File: src/rtl/gps_multi_rms_reporter.sv
`default_nettype none
// ============================================================================
// Module      : gps_multi_rms_reporter
// Description : Multi-channel RMS / GPS enquiry responder for the MCU UART
//               link. When an enquiry arrives, the block captures a fresh GPS
//               fix and/or N_CH RMS values, with a bounded wait for each. It
//               then streams one framed, checksummed reply byte by byte to the
//               shared UART transmitter.
//               Frame: START CMD LEN_L LEN_H STATUS YR MON DAY HR MIN SEC
//                      6x00 PAYLOAD CRC END
// Ports       : clk, rst (async, active-low)
//               enq_flag/enq_cmd      enquiry strobe and command
//               get_msg_ok + GPS time/position fields
//               rms_bus/rms_ok        N_CH packed RMS values and valid pulses
//               tx_idle               UART idle (falling edge = byte sent)
//               tx_data/start_tx      byte to send and 1-cycle send strobe
//               busy                  enquiry in progress (UART mux select)
//               done                  1-cycle pulse after END byte sent
//               enq_drop              1-cycle pulse: enquiry ignored while busy
// Revision    : 1.0 - initial release
// ============================================================================
module gps_multi_rms_reporter #(
    parameter int         N_CH        = 4,
    parameter int         RMS_W       = 16,
    parameter int         TIMEOUT_CYC = 1000000,
    parameter logic [7:0] START_CODE  = 8'hAA,
    parameter logic [7:0] END_CODE    = 8'h55,
    parameter logic [7:0] CMD_RMS     = 8'h21,
    parameter logic [7:0] CMD_GPS     = 8'h22,
    parameter logic [7:0] CMD_ALL     = 8'h23
) (
    input  logic                  clk,
    input  logic                  rst,
    input  logic                  enq_flag,
    input  logic [7:0]            enq_cmd,
    input  logic                  get_msg_ok,
    input  logic [7:0]            year,
    input  logic [7:0]            mon,
    input  logic [7:0]            day,
    input  logic [7:0]            hour,
    input  logic [7:0]            min,
    input  logic [7:0]            sec,
    input  logic [7:0]            latDu,
    input  logic [7:0]            latMin,
    input  logic [7:0]            longDu,
    input  logic [7:0]            longMin,
    input  logic [N_CH*RMS_W-1:0] rms_bus,
    input  logic [N_CH-1:0]       rms_ok,
    input  logic                  tx_idle,
    output logic [7:0]            tx_data,
    output logic                  start_tx,
    output logic                  busy,
    output logic                  done,
    output logic                  enq_drop
);

    // Timer counts 0 .. TIMEOUT_CYC-1, so each wait lasts TIMEOUT_CYC cycles.
    localparam int            TW        = (TIMEOUT_CYC > 1) ? $clog2(TIMEOUT_CYC) : 1;
    localparam logic [TW-1:0] TMAX      = TW'(TIMEOUT_CYC - 1);
    localparam logic [TW-1:0] TONE      = TW'(1);
    localparam logic [7:0]    RMS_BYTES = 8'(2 * N_CH);

    // GPS capture slots, in port order
    localparam int G_YR = 0, G_MON = 1, G_DAY = 2, G_HR = 3, G_MIN = 4, G_SEC = 5;
    localparam int G_LATD = 6, G_LATM = 7, G_LONGD = 8, G_LONGM = 9;

    typedef enum logic [2:0] {
        S_IDLE     = 3'd0,
        S_DECODE   = 3'd1,
        S_WAIT_RMS = 3'd2,
        S_WAIT_GPS = 3'd3,
        S_LOAD     = 3'd4,
        S_ISSUE    = 3'd5,
        S_WAIT_TX  = 3'd6,
        S_DONE     = 3'd7
    } state_t;

    state_t          state, next_state;
    logic [7:0]      cmd_q;
    logic [1:0]      status;
    logic [15:0]     rms_cap [N_CH];
    logic [N_CH-1:0] rms_got;
    logic [7:0]      gps_cap [10];
    logic [TW-1:0]   timer;
    logic [7:0]      idx;
    logic [7:0]      crc;
    logic            sync1, sync2;

    logic [N_CH-1:0] rms_got_nxt;
    logic            all_rms;
    logic            timeout;
    logic            tx_done;
    logic            has_rms, has_gps;
    logic [7:0]      pay_len;
    logic [15:0]     frame_len;
    logic [7:0]      last_idx;
    logic [7:0]      pay_idx;
    logic [7:0]      gps_off;
    logic [7:0]      cur_byte;

    assign rms_got_nxt = rms_got | rms_ok;
    assign all_rms     = &rms_got_nxt;
    assign timeout     = (timer == TMAX);
    assign tx_done     = sync2 & ~sync1;
    assign has_rms     = (cmd_q == CMD_RMS) || (cmd_q == CMD_ALL);
    assign has_gps     = (cmd_q == CMD_GPS) || (cmd_q == CMD_ALL);
    assign pay_len     = (has_rms ? RMS_BYTES : 8'd0) + (has_gps ? 8'd4 : 8'd0);
    assign frame_len   = 16'd13 + {8'd0, pay_len};
    assign last_idx    = 8'd18 + pay_len;
    assign pay_idx     = idx - 8'd17;
    assign gps_off     = has_rms ? RMS_BYTES : 8'd0;

    // Byte selected by the frame index
    always_comb begin
        cur_byte = 8'h00;
        case (idx)
            8'd0:    cur_byte = START_CODE;
            8'd1:    cur_byte = cmd_q;
            8'd2:    cur_byte = frame_len[7:0];
            8'd3:    cur_byte = frame_len[15:8];
            8'd4:    cur_byte = {6'd0, status};
            8'd5:    cur_byte = gps_cap[G_YR];
            8'd6:    cur_byte = gps_cap[G_MON];
            8'd7:    cur_byte = gps_cap[G_DAY];
            8'd8:    cur_byte = gps_cap[G_HR];
            8'd9:    cur_byte = gps_cap[G_MIN];
            8'd10:   cur_byte = gps_cap[G_SEC];
            default: cur_byte = 8'h00;
        endcase
        if (idx >= 8'd17 && idx < last_idx - 8'd1) begin
            for (int k = 0; k < N_CH; k++) begin
                if (has_rms && pay_idx == 8'(2 * k))     cur_byte = rms_cap[k][7:0];
                if (has_rms && pay_idx == 8'(2 * k + 1)) cur_byte = rms_cap[k][15:8];
            end
            if (has_gps && pay_idx == gps_off)         cur_byte = gps_cap[G_LONGD];
            if (has_gps && pay_idx == gps_off + 8'd1)  cur_byte = gps_cap[G_LONGM];
            if (has_gps && pay_idx == gps_off + 8'd2)  cur_byte = gps_cap[G_LATD];
            if (has_gps && pay_idx == gps_off + 8'd3)  cur_byte = gps_cap[G_LATM];
        end
        if (idx == last_idx - 8'd1) cur_byte = ~crc;
        if (idx == last_idx)        cur_byte = END_CODE;
    end

    always_ff @(posedge clk or negedge rst) begin
        if (!rst) state <= S_IDLE;
        else      state <= next_state;
    end

    always_comb begin
        next_state = state;
        case (state)
            S_IDLE:     if (enq_flag && !busy) next_state = S_DECODE;
            S_DECODE: begin
                if (cmd_q == CMD_RMS || cmd_q == CMD_ALL) next_state = S_WAIT_RMS;
                else if (cmd_q == CMD_GPS)                next_state = S_WAIT_GPS;
                else                                      next_state = S_IDLE;
            end
            S_WAIT_RMS: if (all_rms || timeout)    next_state = S_WAIT_GPS;
            S_WAIT_GPS: if (get_msg_ok || timeout) next_state = S_LOAD;
            S_LOAD:     next_state = S_ISSUE;
            S_ISSUE:    next_state = S_WAIT_TX;
            S_WAIT_TX: begin
                if (tx_done) next_state = (idx == last_idx) ? S_DONE : S_ISSUE;
            end
            S_DONE:     next_state = S_IDLE;
            default:    next_state = S_IDLE;
        endcase
    end

    always_ff @(posedge clk or negedge rst) begin
        if (!rst) begin
            tx_data  <= 8'h00;
            start_tx <= 1'b0;
            busy     <= 1'b0;
            done     <= 1'b0;
            enq_drop <= 1'b0;
            cmd_q    <= 8'h00;
            status   <= 2'b00;
            rms_got  <= '0;
            timer    <= '0;
            idx      <= 8'h00;
            crc      <= 8'h00;
            sync1    <= 1'b1;
            sync2    <= 1'b1;
            for (int k = 0; k < N_CH; k++) rms_cap[k] <= 16'h0000;
            for (int g = 0; g < 10; g++)   gps_cap[g] <= 8'h00;
        end else begin
            start_tx <= 1'b0;
            done     <= 1'b0;
            enq_drop <= enq_flag & busy;
            sync1    <= tx_idle;
            sync2    <= sync1;
            // Restart the timer whenever a wait state is entered or left
            timer    <= ((state == S_WAIT_RMS || state == S_WAIT_GPS) && next_state == state)
                        ? timer + TONE : '0;
            case (state)
                S_IDLE: begin
                    if (enq_flag && !busy) begin
                        // Fresh capture per enquiry: anything not captured reads as zero
                        cmd_q   <= enq_cmd;
                        busy    <= 1'b1;
                        status  <= 2'b00;
                        rms_got <= '0;
                        for (int k = 0; k < N_CH; k++) rms_cap[k] <= 16'h0000;
                        for (int g = 0; g < 10; g++)   gps_cap[g] <= 8'h00;
                    end else begin
                        // Unknown commands land here with busy still set
                        busy <= 1'b0;
                    end
                end
                S_WAIT_RMS: begin
                    for (int k = 0; k < N_CH; k++) begin
                        if (rms_ok[k]) rms_cap[k] <= 16'(rms_bus[k*RMS_W +: RMS_W]);
                    end
                    rms_got <= rms_got_nxt;
                    if (!all_rms && timeout) status[0] <= 1'b1;
                end
                S_WAIT_GPS: begin
                    if (get_msg_ok) begin
                        gps_cap[G_YR]    <= year;
                        gps_cap[G_MON]   <= mon;
                        gps_cap[G_DAY]   <= day;
                        gps_cap[G_HR]    <= hour;
                        gps_cap[G_MIN]   <= min;
                        gps_cap[G_SEC]   <= sec;
                        gps_cap[G_LATD]  <= latDu;
                        gps_cap[G_LATM]  <= latMin;
                        gps_cap[G_LONGD] <= longDu;
                        gps_cap[G_LONGM] <= longMin;
                    end else if (timeout) begin
                        status[1] <= 1'b1;
                    end
                end
                S_LOAD: begin
                    idx <= 8'h00;
                    crc <= 8'h00;
                end
                S_ISSUE: begin
                    tx_data  <= cur_byte;
                    start_tx <= 1'b1;
                    if (idx >= 8'd1 && idx <= last_idx - 8'd2) crc <= crc + cur_byte;
                end
                S_WAIT_TX: begin
                    if (tx_done && idx != last_idx) idx <= idx + 8'd1;
                end
                S_DONE: begin
                    done <= 1'b1;
                    busy <= 1'b0;
                end
                default: ;
            endcase
        end
    end

endmodule
`default_nettype wire

File: config.mk
export PLATFORM = asap7
export DESIGN_NAME = gps_multi_rms_reporter
export DESIGN_NICKNAME = d
export VERILOG_FILES = /design/src/rtl/gps_multi_rms_reporter.sv
export SDC_FILE = /design/constraint.sdc
export NUM_CORES = 1
export LEC_CHECK = 0
export BUFFER_PORTS_ARGS = -buffer_cell BUFx3_ASAP7_75t_R
export CAP_MARGIN = 10
export CORE_ASPECT_RATIO = 1.25
export CORE_MARGIN = 1.2
export CORE_UTILIZATION = 55
export CORNER = TC
export DETAILED_ROUTE_END_ITERATION = 7
export GPL_TIMING_DRIVEN = 0
export PLACE_DENSITY_LB_ADDON = 0.05
export SKIP_LAST_GASP = 1
export SLEW_MARGIN = 5
export SYNTH_ARGS = -nofsm -noshare
export SYNTH_HDL_FRONTEND = slang
export SYNTH_SLANG_ARGS = --single-unit
File: constraint.sdc
# times in ps, capacitances in fF
create_clock -name clk -period 1390 [get_ports clk]
set_input_delay 69.5 -clock clk [delete_from_list [all_inputs] [get_ports clk]]
set_output_delay 69.5 -clock clk [all_outputs]
set_load 1 [all_outputs]
; ---- Word-level counts from Yosys, hierarchy flattened
; Cells that the tools add are included.
; W data, S select, Z words.
[totals]
romBits = 0
ram_bits = 0
reg_bits = 211
n_memories = 0
wordCells = 194
latchBits = 0
output_inout_bits = 12
inputBits = 161
[op_classes]
bitwise = 5
addsub = 12
n_eq_ne = 47
reduce_logical = 45
n_mux = 52
div = 0
n_shift = 0
mul = 0
magnitude_cmp = 4
[ops]
columns = op, n
row1 = $mux W80, 2
row2 = $pmux W80 S2, 1
row3 = $mux W8, 17
row4 = $pmux W64 S2, 1
row5 = $pmux W8 S11, 1
row6 = $eq A8 B3 Y1 const B, 8
row7 = $mux W16, 4
row8 = $mux W64, 1
row9 = $eq A8 B2 Y1 const B, 4
row10 = $pmux W8 S2, 2
row11 = $eq A8 B4 Y1 const B, 3
row12 = $eq A8 B5 Y1, 3
row13 = $eq A8 B6 Y1 const B, 3
row14 = $pmux W3 S8, 1
row15 = $add A20 B1 Y20 const B, 1
row16 = $eq A20 B20 Y1 const B, 1
row17 = $mux W20, 1
row18 = $ne A2 B2 Y1 const B, 10
row19 = $logic_and A1 B1 Y1, 18
row20 = $reduce_and A3 Y1, 6
row21 = $eq A8 B1 Y1 const B, 2
row22 = $eq A8 B8 Y1, 2
row23 = $logic_not A8 Y1, 2
row24 = $mux W3, 5
row25 = 36 further kinds, 66

; ---- Longest topological paths before layout
; Gate-level depths: netlist (run 1).
[logic_depth]
ltp_word = 24
mapped_depth = 17
depth_no_buf = 14

; ---- Worst setup path after synthesis (run 1)
; OpenSTA, ideal clock, no wires.
[synth_path]
path_type = flip-flop to flip-flop
startpoint = register cmd_q[7]
endpoint = register crc[7]
path_buffers = 1
t_arrival_ps = 550.0
slack_ps = 821.3
setup_ps = 18.7
stages_incl_launch_ff = 16
synth_period_minus_slack_ps = 568.7
t_required_ps = 1371.3
path_cell_list = DFFASRHQNx1 NAND2x2 OR5x1 OR5x1 BUFx2 OR2x2 OA211x2 OA211x2 AO221x1 MAJx2 AO221x1 AO221x1 AOI21x1 OA211x2 AO221x1 AO21x2
[synth_between]
elab_chain_cells = 24
word_cells_on_any_way = 58
cone_classes = add/sub: 9 / order compare: 2 / eq/ne: 10 / mux: 20 / reduce/logical: 17
[synth_lines]
columns = item, line_no
row1 = "start, declared", 79  ; logic [7:0] cmd_q;
row2 = "start signal, assigned", 200  ; cmd_q <= enq_cmd;
row3 = "$eq A8 B6 Y1, on equally long branches", "106, 105"
row4 = "$logic_or A1 B1 Y1, on equally long branches", "106, 105"
row5 = $mux W3 or $mux W4 (tied branches), "107, 111"
row6 = $add A8 B3 Y8, 107  ; assign pay_len = (has_rms ? RMS_BYTES : 8'd0) + (has_gps ? 8'd4 : 8'd0);
row7 = $add A4 B8 Y9, 108  ; assign frame_len = 16'd13 + {8'd0, pay_len};
row8 = $pmux W8 S11, 116  ; case (idx)
row9 = $mux W8, 132  ; if (has_rms && pay_idx == 8'(2 * k)) cur_byte = rms_cap[k][7:0];
row10 = $mux W8, 133  ; if (has_rms && pay_idx == 8'(2 * k + 1)) cur_byte = rms_cap[k][15:8];
row11 = [8 not listed], -
row12 = $mux W8, 137  ; if (has_gps && pay_idx == gps_off + 8'd2) cur_byte = gps_cap[G_LATD];
row13 = $mux W8, 138  ; if (has_gps && pay_idx == gps_off + 8'd3) cur_byte = gps_cap[G_LATM];
row14 = $mux W8, 130  ; if (idx >= 8'd17 && idx < last_idx - 8'd1) begin
row15 = $mux W8, 140  ; if (idx == last_idx - 8'd1) cur_byte = ~crc;
row16 = $mux W8, 141  ; if (idx == last_idx) cur_byte = END_CODE;
row17 = $add A8 B8 Y8, 241  ; if (idx >= 8'd1 && idx <= last_idx - 8'd2) crc <= crc + cur_byte;
row18 = $mux W8, 241
row19 = $pmux W8 S2, 196  ; case (state)
row20 = "end signal, assigned", 241
row21 = "end, declared", 86  ; logic [7:0] crc;
; Parallel ways exist; a longest one is shown, timed or not. The select of a mux whose other input is x is not followed.
; A chain may end at the register's enable or synchronous reset.

; ---- Final worst setup path (run 1)
; Same ends and word-level chain as after synthesis.

==> flow_metrics.env, run 1 <==
export IMPL_cts_buffers=26
export IMPL_fmax_ghz=1.610
export IMPL_min_from="year[2]"
export IMPL_drive_gt1_share_pct=33.87
export IMPL_syn_area_sq_um=171.5
export IMPL_worstPathRequired_ps=1471
export IMPL_powerDensity_mw_per_mm2=3200
export IMPL_grt_overflow_total=0
export IMPL_ff2ff_setup_slack_ps=769
export IMPL_layout_cells_most_common_list="BUFx2, DFFASRHQNx1, TIEHIx1, INVx1, BUFx3"
export IMPL_slowest_stage="DFFASRHQNx1"
export IMPL_cp_data_arrival_time_ps=702
export IMPL_r2r_end="crc[7]$_DFFE_PN0P_"
export IMPL_min_path_cells=3
export IMPL_cap_violations=0
export IMPL_yosys_warnings=1
export IMPL_synth_avg_cell_area_sq_um=0.1383
export IMPL_cp_cell_sequence="NAND2x2 > OR5x1 > BUFx2 > OR5x1 > OA211x2 > OA22x2 > OA21x2 > OA211x2 > MAJx2 > AO221x1 > AO221x1 > AOI21x1 > OAI21x1 > XNOR2x2 > AO21x2"
export IMPL_worstSetupEndpointType="flop"
export IMPL_fp_dieW_um=18.20
export IMPL_ys_flop_type="DFFASRHQNx1"
export IMPL_outcome="completed"
export IMPL_htreeDepth=1
export IMPL_p_leak_uw=0.1706
export IMPL_drc=0
export IMPL_fin_nets=1958
export IMPL_maxSlewViolCount=0
export IMPL_path_class="flop to flop"
export IMPL_syn2layout_area_growth_pct=27.45
export IMPL_hold_violations=0
export IMPL_die_area_sq_um=402.9
export IMPL_synth_top_area_share_pct=46.63
export IMPL_synth_area_leaders="DFFASRHQNx1, AO21x1, AND3x1"
export IMPL_whs_ps=2.659
export IMPL_num_vias=14710
export IMPL_rows=72
export IMPL_clock_tree_root_cell="BUFx4"
export IMPL_cts_clk_slew_worst_paths_ps=15
export IMPL_finClkSkew_ps=9.706
export IMPL_worstSkewPairLatency_ps=102
export IMPL_worstMarginPinSlew_ps=178.9
export IMPL_dieHeight_um=22.14
export IMPL_vias_per_cell=7.517
export IMPL_dr_pass1_iters=5
export IMPL_clock_sinks=211
export IMPL_final_common_cell="BUFx2"
export IMPL_dr_first_iter_drc_count=555
export IMPL_synthCells=1240
export IMPL_synth_top_area_cell="DFFASRHQNx1"
export IMPL_setup_viol=0
export IMPL_crit_path_start_kind="flop"
export IMPL_path_max_fanout=10
export IMPL_async_flop_share_pct=100.0
export IMPL_grt_pass1_wl_mm=7.011
export IMPL_grt_max_degree=76
export IMPL_reg2reg_from="cmd_q[7]$_DFFE_PN0P_"
export IMPL_max_stage_delay_ps=80
export IMPL_fp_coreArea_sq_um=305.5
export IMPL_gp_congestion=0.6498
export IMPL_finalCritPeriodShare_pct=44.69
export IMPL_wirelength_mm=4.721
export IMPL_n_antenna_cell=0
export IMPL_fillers=1578
export IMPL_fin_crit_ps=621.2
export IMPL_fin_setup_tns_ps=0
export IMPL_io_pins=173
export IMPL_dp_hpwl_mm=3.561
export IMPL_tritoncts="built"
export IMPL_yosysSeqAreaShare_pct=46.63
export IMPL_rsz0062_at_grt="false"
export IMPL_synth_seq_cells=211
export IMPL_numPortBuffers=168
export IMPL_clockBufferDepth=3
export IMPL_track_usage_pct=13.71
export IMPL_wire_per_inst_um=2.412
export IMPL_hp_class="primary input to flop"
export IMPL_yosysUniqueCellTypes=46
export IMPL_cts_resized=0
export IMPL_vdd_drop_max_uv=1591
export IMPL_postRouteAntennaNets=0
export IMPL_reg2regPathDepth=15
export IMPL_holdPathEnd="gps_cap[74]$_DFFE_PN0P_"
export IMPL_initial_utilization_pct=56.15
export IMPL_first_global_vias=13419
export IMPL_slew_headroom_pct=44.10
per-layer routing:
metal	wire length (um)	track usage, %	part of all wire, %
M2	1411	29.27	30
M3	2404	29.51	51
M4	626	3.345	13
M5	274	4.806	5.8
M6	4	0	0.085
M7	0	0	0
worst max path at each step:
| stage | endpoint | cells after the start | slack (ps) | from |
|---|---|---|---|---|
| after CTS | crc[7]$_DFFE_PN0P_ | 15 | 775 | cmd_q[7]$_DFFE_PN0P_ |
| after global routing | crc[7]$_DFFE_PN0P_ | 15 | 762 | idx[1]$_DFFE_PN0P_ |
| after detailed placement | crc[7]$_DFFE_PN0P_ | 15 | 780 | cmd_q[7]$_DFFE_PN0P_ |
| after global placement | crc[7]$_DFFE_PN0P_ | 15 | 779 | cmd_q[7]$_DFFE_PN0P_ |
| final | crc[7]$_DFFE_PN0P_ | 15 | 769 | cmd_q[7]$_DFFE_PN0P_ |
| after floorplan | crc[7]$_DFFE_PN0P_ | 15 | 821 | cmd_q[7]$_DFFE_PN0P_ |
final cells by class:
cell class              instances  area (sq um)  area share (%)
plain buffers                  88         6.853           3.135
clock buffers                  42         7.057           3.228
clock inverters                 2        0.1458         0.06669
inverters                     201         8.806           4.028
multi-input cells             739         75.85           34.69
flip-flops and latches        211         79.99           36.59
well taps                     144         4.199           1.921
tie cells                     211         9.229           4.222
repair buffers                319         26.49           12.12
timing repair:
item                                   in CTS  in global routing
setup buffers                               0                  0
hold buffers                              123                 26
endpoints found under the hold margin     183                 26
through the flow:
| stage | power [uW] | util [%] | cells | worst slack, ps | area (sq um) |
|---|---|---|---|---|---|
| floorplan | 459.9 | - | 1450 | 821.3 | 180.7 |
| global placement | 522.8 | 65.34 | 1762 | 779.3 | 199.6 |
| detailed placement | 526.8 | 65.65 | 1764 | 779.7 | 200.5 |
| CTS | 693.6 | 70.94 | 1931 | 774.7 | 216.7 |
| global route | 718.9 | 71.56 | 1957 | 761.7 | 218.6 |
| finish | 699.5 | 71.56 | 1957 | 768.8 | 218.6 |
sequential cells by signal (all words and copies together) (netlist names):
signal	count
crc	8
state	3
sync1	1
start_tx	1
rms_got	4
busy	1
sync2	1
idx	8
tx_data	8
done	1
enq_drop	1
cmd_q	8
timer	20
rms_cap	64
gps_cap	80
status	2
cell families (layout without fill, tap and decap cells):
family                     count (synthesis)  in the layout  share of synthesized area (%)
other                                      1            211                        0.02550
buffers and inverters                    289            652                          9.129
and+or+nand+nor                          380            380                          20.83
adders and majority gates                  1              1                        0.07650
xor gates and xnor gates                  11             11                          1.045
DFF                                      211            211                          46.63
AOI/OAI and AO/OA                        347            347                          22.26
power by group:
| group | switching (uW) | internal, uW | total [uW] |
|---|---|---|---|
| sequential | 31.6 | 191 | 223 |
| combinational | 175 | 139 | 314 |
| clock | 64.7 | 98.0 | 163 |
cells in the mapped netlist, drive strengths merged (19+ instances only):
cell and count:
AND2 30, NAND2 44, OA21 27, AND4 26
OR2 30, OR4 24, DFFASRHQN 211, AND3 121
AO32 70, OR3 51, OAI21 19, AO21 130
INV 201, OA211 35, BUF 88
worst max-delay path: cells and delay by family, from the launching register on:
| family | cells | cell delay (ps) |
|---|---|---|
| XOR/XNOR | 1 | 32 |
| buffers and inverters | 1 | 39 |
| flip-flops | 1 | 80 |
| AO/OA/AOI/OAI | 9 | 270 |
| AND/OR/NAND/NOR | 3 | 142 |
| adder cells (fa/ha/maj) | 1 | 35 |
No activity file was read; power rests on OpenSTA's default activity.
==> inputs of run 2 (changes only) <==
--- a/config.mk
+++ b/config.mk
@@ -5,6 +5,7 @@
 export SDC_FILE = /design/constraint.sdc
 export NUM_CORES = 1
 export LEC_CHECK = 0
+export ABC_AREA = 1
 export BUFFER_PORTS_ARGS = -buffer_cell BUFx3_ASAP7_75t_R
 export CAP_MARGIN = 10
 export CORE_ASPECT_RATIO = 1.25
==> constraint.sdc (replaced) <==
# times in ps, capacitances in fF
create_clock -name clk -period 650 [get_ports clk]
set_input_delay 32.5 -clock clk [delete_from_list [all_inputs] [get_ports clk]]
set_output_delay 32.5 -clock clk [all_outputs]
set_load 1 [all_outputs]
==> flow_metrics.env, run 2 <==
export IMPL_fin_nets=2379
export IMPL_cts_setup_buffers=0
export IMPL_synth_comb_area_leader="simple AND/OR/NAND/NOR gates"
export IMPL_synthXorXnorAreaFrac_pct=1.127
export IMPL_hold_violations=0
export IMPL_synth_most_common_cell="INVx1"
export IMPL_setup_viol=0
export IMPL_grt_max_degree=78
export IMPL_dr_pass1_iters=4
export IMPL_cts_clk_slew_worst_paths_ps=17
export IMPL_num_vias=15672
export IMPL_slowest_stage="DFFASRHQNx1"
export IMPL_worstSetupEndpointType="flop"
export IMPL_tritoncts="built"
export IMPL_fin_setup_tns_ps=0
export IMPL_ff2ff_setup_slack_ps=75
export IMPL_worstSkewPairLatency_ps=101
export IMPL_path_delay_family="simple AND/OR/NAND/NOR gates"
export IMPL_largest_register_ffs=80
export IMPL_grt_overflow_total=0
export IMPL_intPower_uw=970.8
export IMPL_wire_per_inst_um=2.057
export IMPL_reg_top3="gps_cap: 80 flops, rms_cap: 64 flops, timer: 20 flops"
export IMPL_cp_data_arrival_time_ps=653
export IMPL_clock_sinks=211
export IMPL_clockBufferDepth=3
export IMPL_p_comb_share_pct=41.6
export IMPL_dp_hpwl_mm=3.228
export IMPL_async_flop_share_pct=100.0
export IMPL_synth_adder_area_share_pct=0.07566
export IMPL_yosysUniqueCellTypes=39
export IMPL_postRouteAntennaNets=0
export IMPL_rows=72
export IMPL_max_stage_delay_ps=86
export IMPL_track_usage_pct=13.22
export IMPL_crit_path_start_kind="flop"
export IMPL_cp_cell_sequence="INVx2 > NAND2x2 > NOR2x1 > NAND2x1 > INVx2 > NAND2x1 > AND3x1 > OA21x2 > AND2x2 > NAND2x1 > AOI21x1 > OAI21x1 > AOI21x1 > NAND2x1 > XOR2x2 > AOI21x1 > OAI21x1 > AOI21x1 > AND2x2 > OAI21x1"
export IMPL_power_net_switching_uw=569.7
export IMPL_synth_common_cells="INVx1, DFFASRHQNx1, AO21x1"
export IMPL_regMostFlops="gps_cap"
export IMPL_syn2layout_area_growth_pct=43.60
export IMPL_fp_coreArea_sq_um=307.6
export IMPL_worstPathRequired_ps=728
export IMPL_vias_per_cell=6.579
export IMPL_dr_first_iter_drc_count=322
export IMPL_fin_crit_ps=574.6
export IMPL_outcome="completed"
export IMPL_n_antenna_cell=0
export IMPL_path_class="flop to flop"
export IMPL_synth_simple_area_share_pct=22.96
export IMPL_synth_seq_cells=211
export IMPL_fmax_ghz=1.740
export IMPL_yosys_warnings=1
export IMPL_synthCells=1276
export IMPL_path_max_fanout=5
export IMPL_final_common_cell="BUFx2"
export IMPL_sw_frac_of_total_pct=36.98
export IMPL_maxSlewViolCount=0
export IMPL_numPortBuffers=172
export IMPL_yosysSeqAreaShare_pct=46.12
export IMPL_drc=0
export IMPL_syn_area_sq_um=173.4
export IMPL_synth_compound_area_share_pct=20.89
export IMPL_fp_dieW_um=18.28
export IMPL_clock_power_share_pct=22.9
export IMPL_reg2reg_from="idx[0]$_DFFE_PN0P_"
export IMPL_reg2regPathDepth=20
export IMPL_finalCritPeriodShare_pct=88.40
export IMPL_gp_congestion=0.5744
export IMPL_total_power_uw=1541
export IMPL_grt_pass1_wl_mm=7.079
export IMPL_clock_tree_root_cell="BUFx4"
export IMPL_p_leak_uw=0.2023
export IMPL_synth_top_area_cell="DFFASRHQNx1"
export IMPL_wirelength_mm=4.899
export IMPL_cts_buffers=26
export IMPL_postCtsHoldBufs=373
export IMPL_synth_top_area_share_pct=46.12
export IMPL_layout_cells_most_common_list="BUFx2, INVx1, DFFASRHQNx1, TIEHIx1, BUFx3"
export IMPL_cap_violations=0
export IMPL_initial_utilization_pct=56.39
export IMPL_die_area_sq_um=406.8
export IMPL_hp_class="primary input to async pin"
export IMPL_first_global_vias=14206
export IMPL_power_frac_seq_pct=35.5
export IMPL_vdd_drop_max_uv=3280
export IMPL_dieHeight_um=22.25
export IMPL_synth_avg_cell_area_sq_um=0.1359
export IMPL_htreeDepth=1
export IMPL_finClkSkew_ps=7.915
export IMPL_drive_gt1_share_pct=40.39
export IMPL_rsz0062_at_grt="false"
export IMPL_io_pins=173
export IMPL_cp_num_buf_inv=2
export IMPL_slew_headroom_pct=60.49
export IMPL_r2r_end="crc[6]$_DFFE_PN0P_"
export IMPL_synth_area_leaders="DFFASRHQNx1, AO21x1, AND3x1"
export IMPL_worstMarginPinSlew_ps=126.4
export IMPL_ys_flop_type="DFFASRHQNx1"
export IMPL_powerDensity_mw_per_mm2=6186
run 2: changes by cell type after synthesis, sizes merged, moves of 14 or more:
cell   change
NOR2      +81
AO32      -66
NAND2     +62
AO22      +60
INV       +57
OR3       -40
BUF       -38
OA211     -35
OR2       -30
OR4       -21
AND4      -19
NAND3     +17
OR5       -15
AOI21     +14
run 2: cells by family after synthesis:
logic type / Yosys count
AND/OR/NAND/NOR: 416
AO/OA/AOI/OAI: 327
buffers and inverters: 308
flip-flops: 211
XOR/XNOR: 12
adder cells (fa/ha/maj): 1
other: 1
run 2: power groups by stage:
| stage | clock, uW | combinational, uW | sequential (uW) |
|---|---|---|---|
| CTS | 352 | 608 | 544 |
| global route | 366 | 668 | 552 |
| detailed placement | 0 | 505 | 550 |
| global placement | 0 | 496 | 550 |
| finish | 353 | 641 | 547 |
| floorplan | 0 | 405 | 537 |
run 2: per-stage QoR:
stage,cells,hold WS [ps],cell area [sq um],setup WS (ps),util (%)
6_report,2382,4.181,249.0,75.37,80.97
5_1_grt,2382,-0.4172,249.0,57.13,80.97
4_1_cts,2225,-39.29,237.6,81.36,77.25
3_5_place_dp,1804,36.59,202.8,84.39,65.93
3_3_place_gp,1802,36.54,201.9,85.39,65.63
2_1_floorplan,1486,5.832,182.6,139.4,-
run 2: tightest hold or removal path: stages:
cell,delay (ps)
BUFx2,13
BUFx2,16
BUFx2,17
BUFx6f,15
BUFx8,43
run 2: worst max path at each step:
stage	to	slack (ps)	from	depth (start not counted)
2_1_floorplan	crc[5]$_DFFE_PN0P_	139	idx[0]$_DFFE_PN0P_	20
4_1_cts	crc[6]$_DFFE_PN0P_	81	idx[0]$_DFFE_PN0P_	20
3_3_place_gp	crc[5]$_DFFE_PN0P_	85	idx[0]$_DFFE_PN0P_	20
6_report	crc[6]$_DFFE_PN0P_	75	idx[0]$_DFFE_PN0P_	20
3_5_place_dp	crc[6]$_DFFE_PN0P_	84	idx[0]$_DFFE_PN0P_	20
5_1_grt	crc[6]$_DFFE_PN0P_	57	idx[0]$_DFFE_PN0P_	20
run 2: area by class of cell:
cell class	instances	area (sq um)
Fill cell	1340	58.54
Timing Repair Buffer	704	54.72
Clock inverter	6	0.7144
Tie cell	211	9.229
Multi-Input combinational cell	756	78.13
Clock buffer	42	6.794
Inverter	258	11.47
Sequential cell	211	79.99
Buffer	50	3.791
Tap cell	144	4.199
run 2: per-layer routing:
layer	vias up	wire length [um]	track usage, %	part of all wire (%)
M4	156	486	2.142	9.9
M1	5845	-	-	-
M2	8463	1498	27.45	31
M5	0	198	3.560	4.0
M7	-	0	0	0
M3	1208	2716	30.62	55
M6	0	0	0	0
